`config.mk`:
```
export PLATFORM = ihp-sg13g2
export DESIGN_NAME = stopwatch_time_core
export DESIGN_NICKNAME = d
export VERILOG_FILES = /design/src/rtl/stopwatch_time_core_pkg.sv /design/src/rtl/stopwatch_time_core_tick_gen.sv /design/src/rtl/stopwatch_time_core.sv
export SDC_FILE = /design/constraint.sdc
export NUM_CORES = 1
export LEC_CHECK = 0
export ABC_CLOCK_PERIOD_IN_PS = 2800
export BUFFER_PORTS_ARGS = -buffer_cell sg13g2_buf_2
export CORE_MARGIN = 22
export CORE_UTILIZATION = 40
export CTS_CLUSTER_SIZE = 5
export DETAILED_ROUTE_END_ITERATION = 16
export SYNTH_ARGS = -nofsm -noshare
export SYNTH_HDL_FRONTEND = slang
export SYNTH_HIERARCHICAL = 1
export SYNTH_SLANG_ARGS = --single-unit
```
`constraint.sdc`:
```
create_clock -name clk -period 2.8 [get_ports clk]
set_input_delay 0.14 -clock clk [delete_from_list [all_inputs] [get_ports clk]]
set_output_delay 0.14 -clock clk [all_outputs]
set_load 0.02 [all_outputs]
```
`src/rtl/stopwatch_time_core_pkg.sv`:
```
// Shared definitions for the stopwatch time core and the display controller.
// Holds the time-word field widths, legal maxima, bit offsets inside the
// packed 24-bit word {hour, min, sec, msec}, the control FSM encoding, and the
// wrap-increment helper used by every field counter.
package stopwatch_time_core_pkg;

  // Field widths of the packed time word
  localparam int MSEC_W = 7;
  localparam int SEC_W  = 6;
  localparam int MIN_W  = 6;
  localparam int HOUR_W = 5;
  localparam int DATA_W = MSEC_W + SEC_W + MIN_W + HOUR_W;

  // Field LSB positions inside the packed word (shared with the display side)
  localparam int MSEC_LSB = 0;
  localparam int SEC_LSB  = MSEC_LSB + MSEC_W;
  localparam int MIN_LSB  = SEC_LSB + SEC_W;
  localparam int HOUR_LSB = MIN_LSB + MIN_W;

  // Largest legal value of each field, held at the common 7-bit helper width
  localparam logic [6:0] MSEC_MAX = 7'd99;
  localparam logic [6:0] SEC_MAX  = 7'd59;
  localparam logic [6:0] MIN_MAX  = 7'd59;
  localparam logic [6:0] HOUR_MAX = 7'd23;

  // Control FSM encoding
  typedef enum logic [1:0] {
    ST_STOP  = 2'd0,
    ST_RUN   = 2'd1,
    ST_CLEAR = 2'd2
  } state_e;

  // +1 with wrap to 0 at max_value. Anything at or above the maximum also
  // returns 0, so a field can never be pushed out of its legal range.
  function automatic logic [6:0] inc_wrap(input logic [6:0] value,
                                          input logic [6:0] max_value);
    logic [6:0] result;
    if (value >= max_value) begin
      result = 7'd0;
    end else begin
      result = value + 7'd1;
    end
    return result;
  endfunction

endpackage

```
`src/rtl/stopwatch_time_core_tick_gen.sv`:
```
// tick_gen: prescaler that divides clk down to a periodic 1-cycle tick.
// Ports:
//   clk   - system clock
//   reset - asynchronous active-low reset (0 = reset)
//   en    - count enable; the counter holds its value while low
//   clr   - synchronous clear of the counter (wins over en)
//   tick  - combinational tick condition: en high and counter at TICK_DIV-1
// The counter wraps to 0 on the same edge that the tick is consumed.
module tick_gen #(
  parameter int TICK_DIV = 1_000_000
) (
  input  logic clk,
  input  logic reset,
  input  logic en,
  input  logic clr,
  output logic tick
);

  localparam int CNT_W = (TICK_DIV > 1) ? $clog2(TICK_DIV) : 1;
  localparam logic [CNT_W-1:0] LAST = CNT_W'(TICK_DIV - 1);

  logic [CNT_W-1:0] cnt_r;
  logic             at_last_s;

  assign at_last_s = (cnt_r == LAST);
  assign tick      = en & ~clr & at_last_s;

  // Prescaler: clear, count with wrap while enabled, otherwise hold the phase
  always_ff @(posedge clk or negedge reset) begin
    if (!reset) begin
      cnt_r <= '0;
    end else if (clr) begin
      cnt_r <= '0;
    end else if (en) begin
      if (at_last_s) begin
        cnt_r <= '0;
      end else begin
        cnt_r <= cnt_r + CNT_W'(1);
      end
    end else begin
      cnt_r <= cnt_r;
    end
  end

endmodule

```
`src/rtl/stopwatch_time_core.sv`:
```
// stopwatch_time_core: 1/100 s stopwatch feeding the 7-segment display stage.
// Ports:
//   clk        - system clock (100 MHz)
//   reset      - asynchronous active-low reset (0 = reset)
//   i_run_stop - 1-cycle pulse, toggles run/stop
//   i_clear    - 1-cycle pulse, zeroes the time while stopped
//   i_inc_sec  - 1-cycle pulse, sec+1 (wrap, no carry) while stopped
//   i_inc_min  - 1-cycle pulse, min+1 (wrap, no carry) while stopped
//   i_inc_hour - 1-cycle pulse, hour+1 (wrap) while stopped
//   o_data     - registered {hour[23:19], min[18:13], sec[12:7], msec[6:0]}
//   o_running  - high while the FSM is in RUN
//   o_tick     - registered 1-cycle pulse, aligned with the o_data update
module stopwatch_time_core
  import stopwatch_time_core_pkg::*;
#(
  parameter int TICK_DIV = 1_000_000
) (
  input  logic              clk,
  input  logic              reset,
  input  logic              i_run_stop,
  input  logic              i_clear,
  input  logic              i_inc_sec,
  input  logic              i_inc_min,
  input  logic              i_inc_hour,
  output logic [DATA_W-1:0] o_data,
  output logic              o_running,
  output logic              o_tick
);

  state_e              state_r;
  state_e              next_state_s;
  logic [MSEC_W-1:0]   msec_r, msec_s;
  logic [SEC_W-1:0]    sec_r,  sec_s;
  logic [MIN_W-1:0]    min_r,  min_s;
  logic [HOUR_W-1:0]   hour_r, hour_s;
  logic                tick_s;
  logic                tick_r;
  logic                running_r;
  logic                run_en_s;
  logic                clr_en_s;

  assign run_en_s = (state_r == ST_RUN);
  assign clr_en_s = (state_r == ST_CLEAR);

  tick_gen #(
    .TICK_DIV (TICK_DIV)
  ) u_tick_gen (
    .clk   (clk),
    .reset (reset),
    .en    (run_en_s),
    .clr   (clr_en_s),
    .tick  (tick_s)
  );

  // Next-state logic: clear beats run/stop in STOP, clear is ignored in RUN
  always_comb begin
    next_state_s = state_r;
    case (state_r)
      ST_STOP: begin
        if (i_clear) begin
          next_state_s = ST_CLEAR;
        end else if (i_run_stop) begin
          next_state_s = ST_RUN;
        end else begin
          next_state_s = ST_STOP;
        end
      end
      ST_RUN: begin
        if (i_run_stop) begin
          next_state_s = ST_STOP;
        end else begin
          next_state_s = ST_RUN;
        end
      end
      ST_CLEAR: next_state_s = ST_STOP;
      default:  next_state_s = ST_STOP;
    endcase
  end

  // Field next values: cascaded tick carry in RUN, independent set pulses in
  // STOP, zero in CLEAR. A tick coinciding with run/stop is still applied.
  always_comb begin
    msec_s = msec_r;
    sec_s  = sec_r;
    min_s  = min_r;
    hour_s = hour_r;
    case (state_r)
      ST_RUN: begin
        if (tick_s) begin
          msec_s = MSEC_W'(inc_wrap(msec_r, MSEC_MAX));
          if (msec_r >= MSEC_MAX) begin
            sec_s = SEC_W'(inc_wrap({1'b0, sec_r}, SEC_MAX));
            if ({1'b0, sec_r} >= SEC_MAX) begin
              min_s = MIN_W'(inc_wrap({1'b0, min_r}, MIN_MAX));
              if ({1'b0, min_r} >= MIN_MAX) begin
                hour_s = HOUR_W'(inc_wrap({2'b00, hour_r}, HOUR_MAX));
              end else begin
                hour_s = hour_r;
              end
            end else begin
              min_s = min_r;
            end
          end else begin
            sec_s = sec_r;
          end
        end else begin
          msec_s = msec_r;
        end
      end
      ST_STOP: begin
        if (i_inc_sec) begin
          sec_s = SEC_W'(inc_wrap({1'b0, sec_r}, SEC_MAX));
        end else begin
          sec_s = sec_r;
        end
        if (i_inc_min) begin
          min_s = MIN_W'(inc_wrap({1'b0, min_r}, MIN_MAX));
        end else begin
          min_s = min_r;
        end
        if (i_inc_hour) begin
          hour_s = HOUR_W'(inc_wrap({2'b00, hour_r}, HOUR_MAX));
        end else begin
          hour_s = hour_r;
        end
      end
      ST_CLEAR: begin
        msec_s = '0;
        sec_s  = '0;
        min_s  = '0;
        hour_s = '0;
      end
      default: begin
        msec_s = '0;
        sec_s  = '0;
        min_s  = '0;
        hour_s = '0;
      end
    endcase
  end

  // State, time fields and registered status outputs
  always_ff @(posedge clk or negedge reset) begin
    if (!reset) begin
      state_r   <= ST_STOP;
      msec_r    <= '0;
      sec_r     <= '0;
      min_r     <= '0;
      hour_r    <= '0;
      tick_r    <= 1'b0;
      running_r <= 1'b0;
    end else begin
      state_r   <= next_state_s;
      msec_r    <= msec_s;
      sec_r     <= sec_s;
      min_r     <= min_s;
      hour_r    <= hour_s;
      tick_r    <= tick_s;
      running_r <= (next_state_s == ST_RUN);
    end
  end

  assign o_data    = {hour_r, min_r, sec_r, msec_r};
  assign o_running = running_r;
  assign o_tick    = tick_r;

endmodule

```
==> key figures, run 1 <==
Route
  • Drt first pass iters: 4
  • Antenna-violating nets left: 0
  • Detailed-route wire length: 8.29 mm
  • Vias: 2204
  • Drt initial violations: between 100 and 150
  • DR DRC count: 0
  • WL/cell: 24.0 µm
  • Vias per inst: 6.37

Floorplanning
  • IO Pins: 33
  • Die width: ~150 µm
  • Core area: 0.0116 mm²
  • Row cnt: 28
  • Tapcells: 0
  • Starting density of the core: 41.8%
  • Die footprint: 0.0237 mm²
  • Die height: 154 µm

Synthesis
  • Synth Cell Area: 0.00484 mm²
  • Count leader, synth: dfrbpq_1
  • Yosys reg bits: 47
  • Sequential area share after synthesis: a little under half
  • Synth top area share: between 40% and 50%
  • Synth cell types: 36
  • Yosys top cell by area: dfrbpq_1
  • Post-Syn Instances: 299
  • Post-Syn Nets: slightly above 300
  • Post-synth top cells: dfrbpq_1 (47), nor2_1 (37), nand2_1 (24)
  • Synthesized area per cell: 16.2 µm²
  • Synth warn: 4
  • Synth Flop Type: dfrbpq_1
  • Cells taking the most area after synthesis: dfrbpq_1 (48%), nor2_1 (5.6%), o21ai_1 (3.8%)

Timing
  • Final setup vio count: 0
  • Fin crit share: 72.5%
  • Max-Slew Margin vs Limit: 84.5%
  • Unrepaired setup endpoints after global routing: no
  • Tmin final: 2.03 ns
  • Max-fanout violation count: 0
  • Worst Max-Slew Pin Slew: between 0.3 and 0.4 ns
  • Clock Skew: 0.00446 ns
  • F_max: between 400 and 500 MHz
  • Slew Viols, Final: 0
  • Final Hold Vio Count: 0
  • Setup TNS: 0 ns

Cells and area
  • Share of cells above drive strength 1: 15.0%
  • Synth-to-Final Area Change: 8.29%
  • Final-layout fill cell count: 714
  • NumNets Final: 354
  • N_diodes: 0

Placement
  • Final GP Congestion: 0.501
  • Dpl hpwl: 6.48 mm
  • IO buf count: 32

Clock network
  • CTS root buffer: buf_4
  • CTS max path bufs: 2
  • Setup bufs post-CTS: 0
  • Num CTS Buffers: 9
  • Clk sinks: 47
  • H-tree depth: 3
  • Worst skew pair latency: ~0.23 ns
  • Cts-stage hold buffer count: 0
  • CTS tree: built
  • CTS resizes: 0
  • Worst-path clk slew: about 0.040 ns

Power and ir drop
  • Cell Pwr Density: 350 mW/mm²
  • Tot Pwr: 1830 µW
  • Maximum vdd drop: 0.00258 V
  • LEAKAGE: 0.414 µW

Worst setup path
  • CP Launch Type: flip-flop
  • Crit-path max FO: 7
  • Critical path type: reg2reg
  • Req. time, crit path: 2.91 ns
  • R2R setup slack: between 0.7 and 0.8 ns
  • CP endpoint kind: flip-flop
  • CP arrival: 2.14 ns

GRT
  • Initial antenna violation count: 0
  • Vias in the first global route: 2298
  • Total congestion overflow: 0
  • First-pass GRT wire length: between 10 and 15 mm
  • Pin count of the biggest net entering global routing: 9
  • Tot GR Track Use: ~4.9%

Run
  • Max-cap violations: 0

Status
  • Outcome: finished, final reports clean

Worst hold path
  • Type of the worst min-delay path: in2reg
## stage by stage
stage / hold WS [ns] / cell area, µm² / utilization [%] / setup slack [ns] / std cells
3_3_place_gp: 0.303 / 5100 / 44.0 / 0.821 / 336
6_report: 0.103 / 5240 / 45.2 / 0.770 / 346
3_5_place_dp: 0.307 / 5100 / 44.0 / 0.797 / 336
2_1_floorplan: 0.235 / 4840 / - / 1.14 / 299
5_1_grt: 0.0898 / 5240 / 45.2 / 0.543 / 346
4_1_cts: 0.0936 / 5240 / 45.2 / 0.778 / 346
## cells by family after synthesis
family,share of synthesized area (%)
mux,0.750
buf+inv,4.39
simple gates,30.9
flops,47.6
compound gates,10.7
xor+xnor,5.70
## worst max-delay path, cell delays in order (launching register included)
cell      delay, ns
dfrbpq_1       0.21
nand4_1        0.36
nor4_1         0.26
and2_1         0.16
nand2_1        0.06
nor2_1         0.12
nand3_1        0.13
and2_2         0.15
or4_1          0.30
o21ai_1        0.12
o21ai_1        0.05
## placed cells by master, fill, tap and decap left out, types with 6 or more instances in the layout
master    Yosys  routed
inv_1        11      12
or4_1         6       6
nor3_1       10      10
xor2_1        7       7
nand2_1      24      24
nor4_1        6       6
xnor2_1      12      12
buf_1         5      16
nand4_1      12      12
nand2b_1     11      11
buf_2         0      32
nor2_1       37      37
nand3_1      19      19
buf_4         4       9
a21o_1       10      10
o21ai_1      20      20
a21oi_1      15      15
dfrbpq_1     47      47
## path summary, 6_finish.rpt
path	from	to	cells after the start
setup / recovery	u_tick_gen/cnt_r[2]$_DFFE_PN0P_	hour_r[1]$_DFFE_PN0P_	10
hold / removal	i_clear	state_r[1]$_DFF_PN0_	3
setup reg to reg	u_tick_gen/cnt_r[2]$_DFFE_PN0P_	hour_r[1]$_DFFE_PN0P_	10
hold reg to reg	u_tick_gen/cnt_r[13]$_DFFE_PN0P_	u_tick_gen/cnt_r[13]$_DFFE_PN0P_	2
max in group asynchronous	reset	msec_r[4]$_DFFE_PN0P_	3
min in group asynchronous	reset	min_r[0]$_DFFE_PN0P_	1
## state kept, by name, indices dropped and copies added, names as in the netlist
name / flops
sec_r: 6
min_r: 6
hour_r: 5
msec_r: 7
state_r: 2
o_tick: 1
u_tick_gen/cnt_r: 20
## per-layer routing
metal / track usage [%] / vias to the layer above / routed length [µm]
Metal3: 8.04 / 28 / 3750
Metal4: 0 / 0 / 110
Metal2: 12.2 / 994 / 4430
Metal5: 0 / - / 0
Metal1: - / 1182 / -
## where the power goes
| group | total, µW | internal [µW] | switching, µW |
|---|---|---|---|
| Combinational | 412 | 165 | 247 |
| Sequential | 1160 | 1060 | 100 |
| Clock | 256 | 119 | 137 |
| Total | 1830 | 1350 | 485 |
## layout make-up
class                      instances  area (µm²)  share of cell area [%]
multi-input combinational        229        2320                    44.3
sequential                        47        2300                    44.0
clock buffer                       9         131                    2.49
inverter                          12        70.8                    1.35
timing repair buffer              48         406                    7.76
clock inverter                     1        5.44                   0.104
Note: power is estimated with default switching activity, not from simulation.
==> run 2: changes to the inputs <==
ABC_CLOCK_PERIOD_IN_PS = 1970   (was 2800)
clock period = 1.97 ns   (was 2.8 ns; I/O delays follow)
==> run 2 against run 1 <==
Worst setup slack got worse by 0.54 ns; first-iteration DRC count increased by 45%; critical path depth unchanged; via count increased by 0.86%; sequential power increased by 42%; clock skew about the same; count of clock-buffer cells in the layout unchanged; core utilization increased by 0.44 points; die area unchanged; register-to-register slack got worse by 0.54 ns; global-route usage about the same; critical endpoint is now sec_r[4]$_DFFE_PN0P_.
==> key figures, run 2 (synthesis results as in run 1) <==
Floorplanning
  • IO Pins: 33 (unchanged)
  • Core area: 0.0116 mm² (unchanged)
  • Tapcells: 0 (unchanged)
  • Die height: 154 µm (unchanged)
  • Die width: 154 µm (unchanged)
  • Die footprint: 0.0237 mm² (unchanged)
  • Starting density of the core: 41.8% (unchanged)
  • Row cnt: 28 (unchanged)

Route
  • Vias: 2223 (+0.86%)
  • Vias per inst: 6.30 (-1.1%)
  • Drt first pass iters: 4 (unchanged)
  • DR DRC count: 0 (unchanged)
  • Drt initial violations: 146 (+45%)
  • WL/cell: 23.7 µm (-0.95%)
  • Antenna-violating nets left: 0 (unchanged)
  • Detailed-route wire length: 8.38 mm (+1.0%)

Power and ir drop
  • Switch share: 26.3% (-0.18 points)
  • Internal power: 1920 µW (+42%)
  • Combinational share of power: 22.4% (about the same)
  • Maximum vdd drop: 0.00363 V (+41%)
  • LEAKAGE: 0.414 µW (about the same)
  • Cell Pwr Density: 491 mW/mm² (+41%)
  • Psw: 683 µW (+41%)
  • Seq pwr share: 63.5% (about the same)
  • Clk network pwr share: 14.1% (about the same)

Clock network
  • Num CTS Buffers: 9 (unchanged)
  • Worst-path clk slew: 0.05 ns (about the same)
  • H-tree depth: 3 (unchanged)
  • Cts-stage hold buffer count: 0 (unchanged)
  • Clk sinks: 47 (unchanged)
  • CTS tree: built
  • CTS resizes: 0 (unchanged)
  • CTS root buffer: buf_4
  • Setup bufs post-CTS: 0 (unchanged)
  • CTS max path bufs: 2 (unchanged)
  • Worst skew pair latency: 0.23 ns (about the same)

Timing
  • Slew Viols, Final: 0 (unchanged)
  • Max-Slew Margin vs Limit: 87.6% (+3.1 points)
  • Final setup vio count: 0 (unchanged)
  • F_max: 573 MHz (+16%)
  • Max-fanout violation count: 0 (unchanged)
  • Fin crit share: 88.6% (+16 points)
  • Tmin final: 1.74 ns (-0.285 ns)
  • Setup TNS: 0 ns (unchanged)
  • Worst Max-Slew Pin Slew: 0.310 ns (-0.0780 ns)
  • Final Hold Vio Count: 0 (unchanged)
  • Unrepaired setup endpoints after global routing: no
  • Clock Skew: 0.00445 ns (-0.00000838 ns)

Status
  • Outcome: finished, final reports clean

Worst hold path
  • Type of the worst min-delay path: in2reg
  • WHS Path Cells: 3 (unchanged)
  • Hold path endpoint: state_r[1]$_DFF_PN0_
  • Hold path startpoint: i_clear

GRT
  • Pin count of the biggest net entering global routing: 9 (unchanged)
  • Tot GR Track Use: 4.93% (-0.017 points)
  • First-pass GRT wire length: 13.5 mm (-0.95%)
  • Total congestion overflow: 0 (unchanged)
  • Initial antenna violation count: 0 (unchanged)
  • Vias in the first global route: 2273 (-1.1%)

Worst setup path
  • CP cell instances: or4_1 > nor4_1 > and2_1 > nand2_1 > nor2_1 > nand3_1 > and2_2 > or3_1 > nor3_1 > a21o_1
  • WP buf/inv: 0 (unchanged)
  • Critical path type: reg2reg
  • Worst Setup SP: u_tick_gen/cnt_r[10]$_DFFE_PN0P_
  • CP Launch Type: flip-flop
  • Family with the most delay on the worst path: simple AND/OR/NAND/NOR gates
  • CP max-delay cell: or3_1
  • Req. time, crit path: 2.08 ns (-0.83 ns)
  • FF-to-FF path depth: 10 (unchanged)
  • Crit-path max FO: 6 (-1)
  • CP arrival: 1.86 ns (-0.28 ns)
  • Reg-to-reg critical path startpoint: u_tick_gen/cnt_r[10]$_DFFE_PN0P_
  • R2R setup slack: 0.23 ns (-0.54 ns)
  • Worst r2r dst: sec_r[4]$_DFFE_PN0P_
  • Max stage delay on crit path: 0.24 ns (-0.12 ns)
  • CP endpoint kind: flip-flop

Cells and area
  • Share of cells above drive strength 1: 14.7% (-0.30 points)
  • Biggest regs: u_tick_gen/cnt_r x20, msec_r x7
  • Commonest cells after routing, fill and taps aside: dfrbpq_1 (47), nor2_1 (37), buf_2 (32), nand2_1 (24), buf_1 (23)
  • Final non-filler cell total: 353 (+2.0%)
  • Synth-to-Final Area Change: 9.34%
  • Area of the multi-input gates: 0.00232 mm² (unchanged)
  • Top reg by flops: u_tick_gen/cnt_r
  • N_diodes: 0 (unchanged)
  • Commonest non-fill, non-tap cell in the layout: dfrbpq_1
  • NumNets Final: 361 (+2.0%)
  • Max reg flops: 20 (unchanged)
  • Post-layout util: 45.7% (+0.44 points)
  • Register area: 0.00230 mm² (unchanged)
  • Final-layout fill cell count: 696 (-2.5%)

Placement
  • Final GP Congestion: 0.500 (-0.18%)
  • Placed instance count: 343 (+2.1%)
  • IO buf count: 32 (unchanged)
  • Dpl hpwl: 6.57 mm (+1.4%)

Run
  • Max-cap violations: 0 (unchanged)
-- run 2: cell count changes in the layout (fill, tap and decap cells not counted) --
cell   change
buf_1      +7
-- run 2: per-stage QoR --
step	power [µW]	worst slack, ns	hold slack [ns]	cell area (µm²)
floorplan	2040	0.308	0.193	4840
global placement	2250	0.282	0.274	5150
detailed placement	2260	0.242	0.265	5150
CTS	2630	0.215	0.0157	5290
global route	2730	0.0434	0.00526	5290
finish	2600	0.225	0.0348	5290
-- run 2: worst max-delay path by stage --
stage | endpoint | slack, ns | depth (start not counted)
after floorplan | hour_r[1]$_DFFE_PN0P_ | 0.31 | 12
after global placement | hour_r[1]$_DFFE_PN0P_ | 0.28 | 10
after detailed placement | hour_r[1]$_DFFE_PN0P_ | 0.24 | 10
after CTS | sec_r[4]$_DFFE_PN0P_ | 0.22 | 10
after global routing | hour_r[1]$_DFFE_PN0P_ | 0.04 | 10
final | sec_r[4]$_DFFE_PN0P_ | 0.23 | 10
-- run 2: routing by layer --
metal | vias to the layer above | routed length (µm) | global-route usage [%]
Metal3 | 33 | 3700 | 7.89
Metal5 | - | 0 | 0
Metal4 | 0 | 110 | 0
Metal1 | 1202 | - | -
Metal2 | 988 | 4570 | 12.4
-- run 2: worst min-delay path, stage by stage --
cell	delay, ns
buf_2	0.06
inv_1	0.04
nor3_1	0.03
-- run 2: area by class of cell --
class                      instances  share of cell area (%)
multi-input combinational        229                    43.9
inverter                          12                    1.34
sequential                        47                    43.5
timing repair buffer              55                    8.64
clock buffer                       9                    2.47
clock inverter                     1                   0.103
-- run 2: power groups by stage --
| stage | sequential [µW] | combinational [µW] | clock [µW] |
|---|---|---|---|
| after global routing | 1670 | 647 | 416 |
| after CTS | 1650 | 591 | 384 |
| after global placement | 1660 | 582 | 0 |
| after detailed placement | 1670 | 589 | 0 |
| after floorplan | 1730 | 305 | 0 |
| final | 1650 | 583 | 366 |
==> run 3: changes to the inputs <==
CORE_UTILIZATION = 51   (was 40)
PLACE_DENSITY = 0.73   (was not set)
==> run 3 against run 2 <==
Worst hold slack lost 0.0087 ns; non-clock buffer count fell by 2; core utilization is 12 points higher; combinational power is 1% higher; design area is 0.27% lower; total power rose by 0.66%; worst setup slack worse by 0.025 ns; register-to-register slack got worse by 0.02 ns.
==> key figures, run 3 (synthesis results as in run 1) <==
Cells and area
  • N_diodes: 0 (unchanged)
  • Final-layout fill cell count: 518 (-26%)
  • Biggest regs: u_tick_gen/cnt_r x20, msec_r x7
  • Max reg flops: 20 (unchanged)
  • Commonest non-fill, non-tap cell in the layout: dfrbpq_1
  • NumNets Final: 359 (-0.55%)
  • Share of cells above drive strength 1: 14.8% (+0.084 points)
  • Commonest cells after routing, fill and taps aside: dfrbpq_1 (47), nor2_1 (37), buf_2 (32), nand2_1 (24), buf_1 (21)
  • Post-Layout Inst Area: 0.00527 mm² (-0.27%)
  • Synth-to-Final Area Change: 9.04%
  • Top reg by flops: u_tick_gen/cnt_r
  • Final non-filler cell total: 351 (-0.57%)

Worst setup path
  • Critical path type: reg2reg
  • CP max-delay cell: or4_1
  • Reg-to-reg critical path startpoint: u_tick_gen/cnt_r[2]$_DFFE_PN0P_
  • Stages on worst setup path: 10 (unchanged)
  • Family with the most delay on the worst path: simple AND/OR/NAND/NOR gates
  • Crit-path max FO: 6 (unchanged)
  • Worst r2r dst: hour_r[1]$_DFFE_PN0P_
  • CP endpoint kind: flip-flop
  • CP Launch Type: flip-flop
  • CP cell instances: nand4_1 > nor4_1 > and2_1 > nand2_1 > nor2_1 > nand3_1 > and2_2 > or4_1 > o21ai_1 > o21ai_1
  • Worst Setup SP: u_tick_gen/cnt_r[2]$_DFFE_PN0P_
  • Req. time, crit path: 2.08 ns (about the same)
  • Critical Path End: hour_r[1]$_DFFE_PN0P_
  • R2R setup slack: 0.20 ns (-0.02 ns)
  • WP buf/inv: 0 (unchanged)
  • Cell mode on critical path: o21ai_1
  • FF-to-FF path depth: 10 (unchanged)
  • CP arrival: 1.88 ns (+0.02 ns)
  • Max stage delay on crit path: 0.30 ns (+0.06 ns)

Route
  • DR DRC count: 0 (unchanged)
  • Antenna-violating nets left: 0 (unchanged)
  • Vias: 2248 (+1.1%)
  • Drt initial violations: 112 (-23%)
  • Detailed-route wire length: 8.24 mm (-1.7%)
  • Drt first pass iters: 4 (unchanged)
  • Vias per inst: 6.40 (+1.7%)
  • WL/cell: 23.5 µm (-1.1%)

Floorplanning
  • Core area: 0.00916 mm² (-21%)
  • Tapcells: 0 (unchanged)
  • Starting density of the core: 52.8% (+11 points)
  • Die height: 141 µm (-8.2%)
  • Die width: 141 µm (-8.2%)
  • IO Pins: 33 (unchanged)
  • Row cnt: 25 (-11%)
  • Die footprint: 0.0200 mm² (-16%)

Worst hold path
  • WHS Path Cells: 3 (unchanged)
  • Type of the worst min-delay path: in2reg

GRT
  • Vias in the first global route: 2308 (+1.5%)
  • Tot GR Track Use: 6.01% (+1.1 points)
  • Initial antenna violation count: 0 (unchanged)
  • Pin count of the biggest net entering global routing: 9 (unchanged)
  • Total congestion overflow: 0 (unchanged)
  • First-pass GRT wire length: 13.6 mm (+0.96%)

Timing
  • Fin crit share: 89.8% (+1.3 points)
  • Final setup vio count: 0 (unchanged)
  • Worst Max-Slew Pin Slew: 0.287 ns (-0.0234 ns)
  • Setup ws final: 0.200 ns (-0.0248 ns)
  • Max-fanout violation count: 0 (unchanged)
  • Max-Slew Margin vs Limit: 88.6% (+0.93 points)
  • Setup TNS: 0 ns (unchanged)
  • Final Hold Vio Count: 0 (unchanged)
  • Clock Skew: 0.00625 ns (+0.00180 ns)
  • Tmin final: 1.77 ns (+0.0248 ns)
  • Unrepaired setup endpoints after global routing: no
  • F_max: 565 MHz (-1.4%)
  • Slew Viols, Final: 0 (unchanged)

Clock network
  • Worst skew pair latency: 0.23 ns (about the same)
  • CTS max path bufs: 2 (unchanged)
  • Clk sinks: 47 (unchanged)
  • CTS resizes: 0 (unchanged)
  • Worst-path clk slew: 0.05 ns (about the same)
  • CTS root buffer: buf_4
  • CTS tree: built
  • Setup bufs post-CTS: 0 (unchanged)
  • Cts-stage hold buffer count: 0 (unchanged)
  • Num CTS Buffers: 9 (unchanged)
  • H-tree depth: 3 (unchanged)

Power and ir drop
  • Combinational share of power: 22.5% (about the same)
  • Maximum vdd drop: 0.00477 V (+31%)
  • Seq pwr share: 63.0% (-0.5 points)
  • Psw: 701 µW (+2.6%)
  • Internal power: 1910 µW (about the same)
  • LEAKAGE: 0.263 µW (-37%)
  • Cell Pwr Density: 496 mW/mm² (+0.94%)
  • Clk network pwr share: 14.5% (+0.4 points)
  • Switch share: 26.8% (+0.51 points)
  • Tot Pwr: 2620 µW (+0.66%)

Placement
  • Placed instance count: 341 (-0.58%)
  • Final GP Congestion: 0.508 (+1.5%)
  • Pre-CTS setup slack: 0.214 ns (-0.0276 ns)
  • IO buf count: 32 (unchanged)
  • Placed Area: 0.00514 mm² (-0.28%)
  • Dpl hpwl: 6.31 mm (-3.9%)

Run
  • Max-cap violations: 0 (unchanged)

Status
  • Outcome: finished, final reports clean
[run 3: cell types whose count changed in the layout (fill, tap and decap cells not counted), sizes merged]
cell and change:
buf -2
[run 3: layout make-up]
| cell class | instances | area (µm²) | area share [%] |
|---|---|---|---|
| multi-input combinational | 229 | 2320 | 44.0 |
| sequential | 47 | 2300 | 43.7 |
| clock inverter | 1 | 5.44 | 0.103 |
| timing repair buffer | 53 | 443 | 8.39 |
| clock buffer | 9 | 131 | 2.48 |
| inverter | 12 | 70.8 | 1.34 |
[run 3: metal layers]
layer | GRT usage [%] | vias up | wire (µm)
Metal5 | 0 | - | 0
Metal4 | 0 | 0 | 153
Metal3 | 9.25 | 38 | 3520
Metal2 | 15.6 | 1017 | 4560
Metal1 | - | 1193 | -
[run 3: power by group through the flow]
stage / registers (µW) / logic (µW) / clock network (µW)
2_1_floorplan: 1730 / 305 / 0
5_1_grt: 1660 / 652 / 418
4_1_cts: 1650 / 595 / 387
6_report: 1650 / 589 / 380
3_5_place_dp: 1670 / 592 / 0
3_3_place_gp: 1660 / 585 / 0
[run 3: worst min path at each step]
stage / from / end
final: i_clear / state_r[1]$_DFF_PN0_
after global routing: i_clear / state_r[1]$_DFF_PN0_
after CTS: i_clear / state_r[1]$_DFF_PN0_
after detailed placement: i_clear / state_r[1]$_DFF_PN0_
after global placement: i_clear / state_r[1]$_DFF_PN0_
after floorplan: i_clear / state_r[1]$_DFF_PN0_
[run 3: worst register-to-register path: stages, from the launching register on]
cell	delay [ns]
dfrbpq_1	0.21
nand4_1	0.18
nor4_1	0.22
and2_1	0.15
nand2_1	0.06
nor2_1	0.08
nand3_1	0.12
and2_2	0.15
or4_1	0.30
o21ai_1	0.12
o21ai_1	0.05
[run 3: through the flow]
stage	utilization (%)	hold WS (ns)
after global routing	57.6	0.00751
after CTS	57.6	0.0137
after floorplan	-	0.193
final	57.6	0.0262
after detailed placement	56.1	0.264
after global placement	56.1	0.263
